[src/rtl/sync_fifo_param_if.sv]
// Handshake and status bundle for sync_fifo_param.
// The master drives the requests; the slave (the FIFO) drives the data and status.
interface sync_fifo_param_if #(
  parameter int WIDTH = 8,
  parameter int DEPTH = 16
);
  localparam int CW = $clog2(DEPTH) + 1;

  logic             i_wr_en;
  logic [WIDTH-1:0] i_data_in;
  logic             i_rd_en;
  logic             i_err_clr;

  logic [WIDTH-1:0] o_data_out;
  logic             o_rd_valid;
  logic             o_full;
  logic             o_empty;
  logic             o_almost_full;
  logic             o_almost_empty;
  logic [CW-1:0]    o_count;
  logic             o_overflow;
  logic             o_underflow;

  modport master (
    output i_wr_en, i_data_in, i_rd_en, i_err_clr,
    input  o_data_out, o_rd_valid, o_full, o_empty, o_almost_full,
           o_almost_empty, o_count, o_overflow, o_underflow
  );

  modport slave (
    input  i_wr_en, i_data_in, i_rd_en, i_err_clr,
    output o_data_out, o_rd_valid, o_full, o_empty, o_almost_full,
           o_almost_empty, o_count, o_overflow, o_underflow
  );
endinterface

[src/rtl/sync_fifo_param.sv]
// Parametrised single-clock FIFO with occupancy, almost flags, sticky errors
// and a selectable registered or first-word-fall-through read port.
module sync_fifo_param #(
  parameter int WIDTH    = 8,
  parameter int DEPTH    = 16,
  parameter int AF_LEVEL = DEPTH - 2,
  parameter int AE_LEVEL = 2,
  parameter int FWFT     = 0
) (
  input logic              clk,
  input logic              rst,
  sync_fifo_param_if.slave io_fifo
);
  localparam int AW = $clog2(DEPTH);
  localparam int CW = AW + 1;
  localparam logic [CW-1:0] C_DEPTH = CW'(DEPTH);
  localparam logic [CW-1:0] C_AF    = CW'(AF_LEVEL);
  localparam logic [CW-1:0] C_AE    = CW'(AE_LEVEL);

  logic [WIDTH-1:0] r_mem [DEPTH];
  logic [AW-1:0]    r_wr_ptr;
  logic [AW-1:0]    r_rd_ptr;
  logic [CW-1:0]    r_count;
  logic             r_overflow;
  logic             r_underflow;

  logic w_full;
  logic w_empty;
  logic w_wr_acc;
  logic w_rd_acc;

  // Status flags decode the count register only, so they never see input glitches.
  always_comb begin
    w_full   = (r_count == C_DEPTH);
    w_empty  = (r_count == '0);
    w_wr_acc = io_fifo.i_wr_en & ~w_full;
    w_rd_acc = io_fifo.i_rd_en & ~w_empty;
  end

  always_ff @(posedge clk) begin
    if (w_wr_acc) begin
      r_mem[r_wr_ptr] <= io_fifo.i_data_in;
    end
  end

  always_ff @(posedge clk) begin
    if (rst) begin
      r_wr_ptr <= '0;
      r_rd_ptr <= '0;
      r_count  <= '0;
    end else begin
      if (w_wr_acc) begin
        r_wr_ptr <= r_wr_ptr + AW'(1);
      end
      if (w_rd_acc) begin
        r_rd_ptr <= r_rd_ptr + AW'(1);
      end
      case ({w_wr_acc, w_rd_acc})
        2'b10:   r_count <= r_count + CW'(1);
        2'b01:   r_count <= r_count - CW'(1);
        default: r_count <= r_count;
      endcase
    end
  end

  // A new error in the same cycle as err_clr keeps the flag set.
  always_ff @(posedge clk) begin
    if (rst) begin
      r_overflow  <= 1'b0;
      r_underflow <= 1'b0;
    end else begin
      r_overflow  <= (io_fifo.i_wr_en & w_full)  | (r_overflow  & ~io_fifo.i_err_clr);
      r_underflow <= (io_fifo.i_rd_en & w_empty) | (r_underflow & ~io_fifo.i_err_clr);
    end
  end

  generate
    if (FWFT != 0) begin : g_fwft
      assign io_fifo.o_data_out = w_empty ? '0 : r_mem[r_rd_ptr];
      assign io_fifo.o_rd_valid = ~w_empty;
    end else begin : g_std
      logic [WIDTH-1:0] r_data_out;
      logic             r_rd_valid;

      always_ff @(posedge clk) begin
        if (rst) begin
          r_data_out <= '0;
          r_rd_valid <= 1'b0;
        end else begin
          r_rd_valid <= w_rd_acc;
          if (w_rd_acc) begin
            r_data_out <= r_mem[r_rd_ptr];
          end
        end
      end

      assign io_fifo.o_data_out = r_data_out;
      assign io_fifo.o_rd_valid = r_rd_valid;
    end
  endgenerate

  assign io_fifo.o_full         = w_full;
  assign io_fifo.o_empty        = w_empty;
  assign io_fifo.o_almost_full  = (r_count >= C_AF);
  assign io_fifo.o_almost_empty = (r_count <= C_AE);
  assign io_fifo.o_count        = r_count;
  assign io_fifo.o_overflow     = r_overflow;
  assign io_fifo.o_underflow    = r_underflow;
endmodule
[src/flat_wrapper.sv]
// flat-port wrapper written by rule: the top's interface ports become plain ports
module sync_fifo_param_flat 
#(
  parameter int WIDTH    = 8,
  parameter int DEPTH    = 16,
  parameter int AF_LEVEL = DEPTH - 2,
  parameter int AE_LEVEL = 2,
  parameter int FWFT     = 0
)
  (clk, rst, io_fifo_i_wr_en, io_fifo_i_data_in, io_fifo_i_rd_en, io_fifo_i_err_clr, io_fifo_o_data_out, io_fifo_o_rd_valid, io_fifo_o_full, io_fifo_o_empty, io_fifo_o_almost_full, io_fifo_o_almost_empty, io_fifo_o_count, io_fifo_o_overflow, io_fifo_o_underflow);
  sync_fifo_param_if #(.WIDTH(WIDTH), .DEPTH(DEPTH)) io_fifo_i ();
  input logic clk;
  input logic rst;
  input wire logic [$bits(io_fifo_i.i_wr_en)-1:0] io_fifo_i_wr_en;
  input wire logic [$bits(io_fifo_i.i_data_in)-1:0] io_fifo_i_data_in;
  input wire logic [$bits(io_fifo_i.i_rd_en)-1:0] io_fifo_i_rd_en;
  input wire logic [$bits(io_fifo_i.i_err_clr)-1:0] io_fifo_i_err_clr;
  output wire logic [$bits(io_fifo_i.o_data_out)-1:0] io_fifo_o_data_out;
  output wire logic [$bits(io_fifo_i.o_rd_valid)-1:0] io_fifo_o_rd_valid;
  output wire logic [$bits(io_fifo_i.o_full)-1:0] io_fifo_o_full;
  output wire logic [$bits(io_fifo_i.o_empty)-1:0] io_fifo_o_empty;
  output wire logic [$bits(io_fifo_i.o_almost_full)-1:0] io_fifo_o_almost_full;
  output wire logic [$bits(io_fifo_i.o_almost_empty)-1:0] io_fifo_o_almost_empty;
  output wire logic [$bits(io_fifo_i.o_count)-1:0] io_fifo_o_count;
  output wire logic [$bits(io_fifo_i.o_overflow)-1:0] io_fifo_o_overflow;
  output wire logic [$bits(io_fifo_i.o_underflow)-1:0] io_fifo_o_underflow;
  assign io_fifo_i.i_wr_en = io_fifo_i_wr_en;
  assign io_fifo_i.i_data_in = io_fifo_i_data_in;
  assign io_fifo_i.i_rd_en = io_fifo_i_rd_en;
  assign io_fifo_i.i_err_clr = io_fifo_i_err_clr;
  assign io_fifo_o_data_out = io_fifo_i.o_data_out;
  assign io_fifo_o_rd_valid = io_fifo_i.o_rd_valid;
  assign io_fifo_o_full = io_fifo_i.o_full;
  assign io_fifo_o_empty = io_fifo_i.o_empty;
  assign io_fifo_o_almost_full = io_fifo_i.o_almost_full;
  assign io_fifo_o_almost_empty = io_fifo_i.o_almost_empty;
  assign io_fifo_o_count = io_fifo_i.o_count;
  assign io_fifo_o_overflow = io_fifo_i.o_overflow;
  assign io_fifo_o_underflow = io_fifo_i.o_underflow;
  sync_fifo_param #(.WIDTH(WIDTH), .DEPTH(DEPTH), .AF_LEVEL(AF_LEVEL), .AE_LEVEL(AE_LEVEL), .FWFT(FWFT)) u_core (.clk(clk), .rst(rst), .io_fifo(io_fifo_i));
endmodule
[config.mk]
export PLATFORM = asap7
export DESIGN_NAME = sync_fifo_param_flat
export DESIGN_NICKNAME = d
export VERILOG_FILES = /design/src/rtl/sync_fifo_param_if.sv /design/src/rtl/sync_fifo_param.sv /design/src/flat_wrapper.sv
export SDC_FILE = /design/constraint.sdc
export NUM_CORES = 1
export LEC_CHECK = 0
export ABC_AREA = 0
export BUFFER_PORTS_ARGS = -buffer_cell BUFx2_ASAP7_75t_R
export CORE_ASPECT_RATIO = 0.9
export CORE_MARGIN = 1
export CORE_UTILIZATION = 58
export CORNER = TC
export DETAILED_ROUTE_END_ITERATION = 10
export GPL_ROUTABILITY_DRIVEN = 0
export GPL_TIMING_DRIVEN = 0
export PLACE_DENSITY = 0.85
export RECOVER_POWER = 100
export SLEW_MARGIN = 0
export SYNTH_ARGS = -nofsm -noshare
export SYNTH_HDL_FRONTEND = slang
export SYNTH_SLANG_ARGS = --single-unit
[constraint.sdc]
# times in ps, capacitances in fF
create_clock -name clk -period 1050 [get_ports clk]
set_clock_uncertainty 20 [all_clocks]
set_input_delay 105 -clock clk [delete_from_list [all_inputs] [get_ports clk]]
set_output_delay 105 -clock clk [all_outputs]
set_load 0.5 [all_outputs]
# --- After elaboration in Yosys (flattened, before gate mapping) ---
# Memory sizes are Yosys's and may differ from the RTL's. A register that Yosys moved wholly into a read port is not among the register bits.
# Index checks and enable logic that the tools add are counted.
totals:
  inputBits: 13
  elab_cells: 32
  ram_bits: 128
  regBits: 16
  out_inout_bits: 20
  mem_count: 1
classes:
  n_lt_le_gt_ge: 2
  n_reduce_logical: 2
  n_eq_ne: 3
  n_bitwise: 11
  n_addsub: 4
  muxes: 3
mem_list:
  columns: ["name", "words", "word_bits", "rd", "rd_clocked_by_memory_dff", "wr", "line_no", "rtl"]
  rows:
  - ["u_core.r_mem", 16, 8, 1, 1, 1, "sync_fifo_param.sv:20", "logic [WIDTH-1:0] r_mem [DEPTH];"]
op_table:
  columns: ["cell", "n"]
  rows:
  - ["$pmux W5 S2", 1]
  - ["$add A4 B1 Y4 const B", 2]
  - ["$and A1 B1 Y1", 6]
  - ["$add A5 B1 Y5 const B", 1]
  - ["$eq A5 B5 Y1 const B", 1]
  - ["$ge A5 B4 Y1 const B", 1]
  - ["$le A5 B2 Y1 const B", 1]
  - ["$logic_not A5 Y1", 1]
  - ["$sub A5 B1 Y5 const B", 1]
  - ["$not A1 Y1", 3]
  - ["$eq A2 B1 Y1 const B", 1]
  - ["$eq A2 B2 Y1 const B", 1]
  - ["$mux W1", 2]
  - ["$or A1 B1 Y1", 2]
  - ["$reduce_bool A2 Y1", 1]

# --- Depth between registers and ports, before layout ---
depth:
  word_depth: 5
  ltp_mapped: 11
  depth_no_buf: 10

# --- Worst setup path before layout ---
# Ideal clock, no wire load.
synth_timing:
  path_type: "flip-flop to flip-flop"
  start: "register u_core.r_count[2], in the netlist u_core.io_fifo.o_count[2]"
  end: "register u_core.r_count[3], in the netlist u_core.io_fifo.o_count[3]"
  path_slack_ps: 655.8
  setup_time_ps: 19.5
  t_arrival_ps: 354.7
  stages_incl_launch_ff: 12
  period_less_slack_ps: 394.2
  required_ps: 1010.5
  path_buffers: 1
  path_cell_list: "DFFHQNx1 AND5x2 NOR2x1 BUFx2 AND2x2 FAx1 INVx1 FAx1 INVx1 OR3x1 NAND2x1 AO21x1"
synth_between:
  elab_chain_cells: 5
  elab_cells_between_ends: 12
  cone_classes: "add/sub: 2; eq/ne: 3; mux: 1; bitwise: 4; reduce/logical: 2"
synth_rtl:
  columns: ["element", "line_no", "rtl"]
  rows:
  - ["start, declared", "sync_fifo_param.sv:23", "logic [CW-1:0] r_count;"]
  - ["start signal, assigned", "sync_fifo_param.sv:59", "2'b10: r_count <= r_count + CW'(1);"]
  - ["start signal, assigned", "sync_fifo_param.sv:60", "2'b01: r_count <= r_count - CW'(1);"]
  - ["start signal, assigned", "sync_fifo_param.sv:61", "default: r_count <= r_count;"]
  - ["$logic_not A5 Y1 *", "sync_fifo_param.sv:35", "w_empty = (r_count == '0);"]
  - ["named net io_fifo_o_empty", "flat_wrapper.sv:21", "output wire logic [$bits(io_fifo_i.o_empty)-1:0] io_fifo_o_empty;"]
  - ["$not A1 Y1 *", "sync_fifo_param.sv:37", "w_rd_acc = io_fifo.i_rd_en & ~w_empty;"]
  - ["$and A1 B1 Y1 *", "sync_fifo_param.sv:37", null]
  - ["$eq A2 B1 Y1 / $eq A2 B2 Y1 (equally long branches)", "sync_fifo_param.sv:58", "case ({w_wr_acc, w_rd_acc})"]
  - ["$pmux W5 S2 / $reduce_bool A2 Y1 (equally long branches)", null, null]
# Mark *: on every way through the listed nets, which the timed path passes. The rest lies on a longest branch.
# A chain may end at the register's enable or synchronous reset.

# --- Final worst setup path ---
layout_timing:
  start: "register u_core.r_count[2], in the netlist u_core.io_fifo.o_count[2]"
  end: "register u_core.r_count[3], in the netlist u_core.io_fifo.o_count[3]"
layout_between:
  elab_chain_cells: 5
  elab_cells_between_ends: 12
  cone_classes: "add/sub: 2; eq/ne: 3; mux: 1; bitwise: 4; reduce/logical: 2"
layout_rtl:
  columns: ["element", "line_no"]
  rows:
  - ["$eq A5 B5 Y1 / $logic_not A5 Y1 (equally long branches)", "sync_fifo_param.sv:34, sync_fifo_param.sv:35"]
  - ["$not A1 Y1 (on tied branches)", "sync_fifo_param.sv:36, sync_fifo_param.sv:37"]
  - ["$and A1 B1 Y1 (on tied branches)", "sync_fifo_param.sv:36, sync_fifo_param.sv:37"]
  - ["$eq A2 B1 Y1 / $eq A2 B2 Y1 (equally long branches)", "sync_fifo_param.sv:58"]
  - ["$pmux W5 S2 / $reduce_bool A2 Y1 (equally long branches)", null]
# Parallel ways exist; a longest one is shown, timed or not.

==> results_dict.tcl <==
set metrics [dict create \
    grt_overflow_total 0 \
    grt_pass1_wl_mm 3.486 \
    p_leak_nw 104.6 \
    switchingPower_uw 198.2 \
    vias 7433 \
    grt_usage_pct 11.77 \
    p_int_uw 468.8 \
    rsz0062_at_grt "false" \
    die_width_um 16.19 \
    final_common_cell "DFFHQNx1" \
    initial_core_util_pct 58.54 \
    clkPwrFrac_pct 28.6 \
    seqPwrFrac_pct 38.9 \
    outcome "finished, final reports clean" \
    ant_nets 0 \
    numCtsBuffers 17 \
    critPathBufInv 3 \
    cts_setup_buffers 0 \
    crit_cells 11 \
    dpl.hpwl_mm 1.620 \
    antenna_cells 0 \
    critPathLaunch "u_core.io_fifo.o_count[2]$_SDFFE_PP0P_" \
    yosysTopAreaCellShare_pct 42.17 \
    post_route_cells_drive_above_1_share_pct 33.14 \
    grt_pass1_vias 6446 \
    tns_ps 0 \
    grt_max_degree 17 \
    clock.fmax_mhz 2307 \
    critical-path-slowest-cell "DFFHQNx1" \
    syn_nets 820 \
    slew_headroom_pct 64.14 \
    die_h_um 14.77 \
    cap_viol_max_count 0 \
    cp_max_fo 10 \
    area_growth_pct 8.531 \
    dr.first_iter.drc_count 190 \
    critPathKind "flop to flop" \
    port-buffer-count 32 \
    critPathRequiredTime_ps 1104 \
    synthDistinctLibCells 31 \
    cts_resized 0 \
    path_delay_family "simple AND/OR/NAND/NOR gates" \
    wl_per_cell_um 2.364 \
    clkSinkCount 152 \
    clkTransAtPathRegs_ps 16 \
    remaining_drc_errors 0 \
    cp_data_arrival_time_ps 487 \
    ir_drop_mv 1.999 \
    htreeDepth 4 \
    ys_seq_elements 152 \
    cp_cell_sequence "AND5x1, NOR2x1, BUFx2, AND2x2, FAx1, INVx1, FAx1, INVx1, OR3x1, NAND2x1, AO21x1" \
    p_per_area_nw_per_um2 5848 \
    max-clock-path-buffers 2 \
    syn_area_per_cell_um2 0.1306 \
    finalPower_uw 667.1 \
    num-nets-final 871 \
    ios 33 \
    swShare_pct 29.71 \
    min_path_type "input pin to flop" \
    critical-path-max-stage-delay_ps 74 \
    drv_slew 0 \
    final_cell_mix "DFFHQNx1 (152), NOR2x1 (107), BUFx2 (101)" \
    fp.dieArea_um2 239.1 \
    power_frac_comb_pct 32.5 \
    placementRows 47 \
    reg2reg_depth 11 \
    finalHoldViolCount 0 \
    period_share_pct 41.29 \
    ctsHoldBuffers 0 \
    crit_end "u_core.io_fifo.o_count[3]$_SDFFE_PP0P_" \
    clock_latency_ps 86 \
    end_kind "flop" \
    tightest_slew_ps 114.7 \
    first_pass_iters 4 \
    setup_violations 0 \
    period_minus_slack_ps 433.5 \
    yosys_warnings 1 \
    ys_seq_area_share_pct 42.17 \
    nFillCells 923 \
    synth_cells 805 \
    rr_endpoint "u_core.io_fifo.o_count[3]$_SDFFE_PP0P_" \
    startpoint_type "flop" \
    clockRootBuffer "BUFx4" \
    r2r_start "u_core.io_fifo.o_count[2]$_SDFFE_PP0P_" \
    yosysTopAreaCell "DFFHQNx1" \
    cts_tree "done" \
    synthTopCellsByArea "DFFHQNx1 (42%), NOR2x1 (8.9%), AO21x1 (8.2%)" \
    syn_area_um2 105.1 \
    coreArea_um2 179.5 \
    drt_wl_total_mm 2.277 \
    vias_per_cell 7.719 \
    regToRegSetupSlack_ps 616 \
]
## state kept, by name (all words and copies together) (netlist names)
| name | cells |
|---|---|
| u_core.io_fifo.o_count | 5 |
| u_core.io_fifo.o_rd_valid | 1 |
| u_core.io_fifo.o_underflow | 1 |
| u_core.r_rd_ptr | 4 |
| u_core.r_wr_ptr | 4 |
| u_core.r_mem | 128 |
| u_core.io_fifo.o_overflow | 1 |
| u_core.io_fifo.o_data_out | 8 |
## cells by family after synthesis
family | synth area share, %
AOI/OAI and AO/OA | 23.86
DFF | 42.17
adders and majority gates | 0.3884
xor gates and xnor gates | 0.7629
and+or+nand+nor | 23.78
buffers and inverters | 9.044
## how the worst min path moves through the flow
stage	from	end	cells after the start
2_1_floorplan	u_core.r_mem[11][0]$_DFFE_PP_	u_core.r_mem[11][0]$_DFFE_PP_	2
3_3_place_gp	u_core.r_mem[7][0]$_DFFE_PP_	u_core.r_mem[7][0]$_DFFE_PP_	2
3_5_place_dp	u_core.r_mem[7][2]$_DFFE_PP_	u_core.r_mem[7][2]$_DFFE_PP_	2
4_1_cts	rst	u_core.r_wr_ptr[0]$_SDFFE_PP0P_	3
5_1_grt	rst	u_core.r_wr_ptr[0]$_SDFFE_PP0P_	3
6_report	rst	u_core.r_wr_ptr[0]$_SDFFE_PP0P_	3
## per-layer routing
metal	GRT usage [%]	wire [µm]	vias up	share of wire, %
M7	0	0	-	0
M6	0	0	0	0
M5	2.181	39	0	1.7
M4	3.978	342	42	15
M3	22.47	1053	593	46
M2	28.80	842	3996	37
M1	-	-	2802	-
## layout make-up
cell class / count / area (µm²) / area share, %
tap: 94 / 2.741 / 2.403
timing repair buffer: 32 / 2.333 / 2.045
clock inverter: 5 / 0.4374 / 0.3834
clock buffer: 27 / 5.963 / 5.228
buffer: 65 / 4.739 / 4.154
multi-input combinational: 512 / 50.21 / 44.02
sequential: 152 / 44.32 / 38.85
inverter: 76 / 3.324 / 2.914
## cells in the mapped netlist, drive strengths merged
cell and instances:
AOI211 1, AND3 7, OR4 1, OA211 54
XNOR2 5, OA33 4, INV 76, AO32 2
FA 2, DFFHQN 152, OR2 2, NAND2 77
OR3 19, AOI21 1, AO21 133, AND5 6
AOI221 10, AO221 5, OAI21 1, AND2 34
NOR2 107, OA21 26, OR5 5, BUF 65
AND4 10
## power groups by stage
stage	sequential [mW]	combinational [mW]	clock, mW
finish	0.260	0.217	0.191
CTS	0.260	0.219	0.191
global placement	0.265	0.215	0
floorplan	0.262	0.180	0
detailed placement	0.265	0.217	0
global route	0.262	0.225	0.196
## stage by stage
| stage | setup WS (ps) | hold WS (ps) | instances | cell area (µm²) | utilization (%) |
|---|---|---|---|---|---|
| after detailed placement | 620.6 | 45.57 | 931 | 110.2 | 61.37 |
| after global routing | 608.8 | 22.39 | 963 | 114.1 | 63.54 |
| after CTS | 627.5 | 21.65 | 963 | 116.6 | 64.93 |
| after global placement | 620.9 | 45.49 | 931 | 110.2 | 61.37 |
| final | 616.5 | 22.38 | 963 | 114.1 | 63.54 |
| after floorplan | 655.8 | 44.30 | 805 | 105.1 | - |
## worst min-delay path, stage by stage
cell and delay [ps]:
BUFx2 15, OR3x1 14, INVx1 6
(Power assumes the default switching activity.)
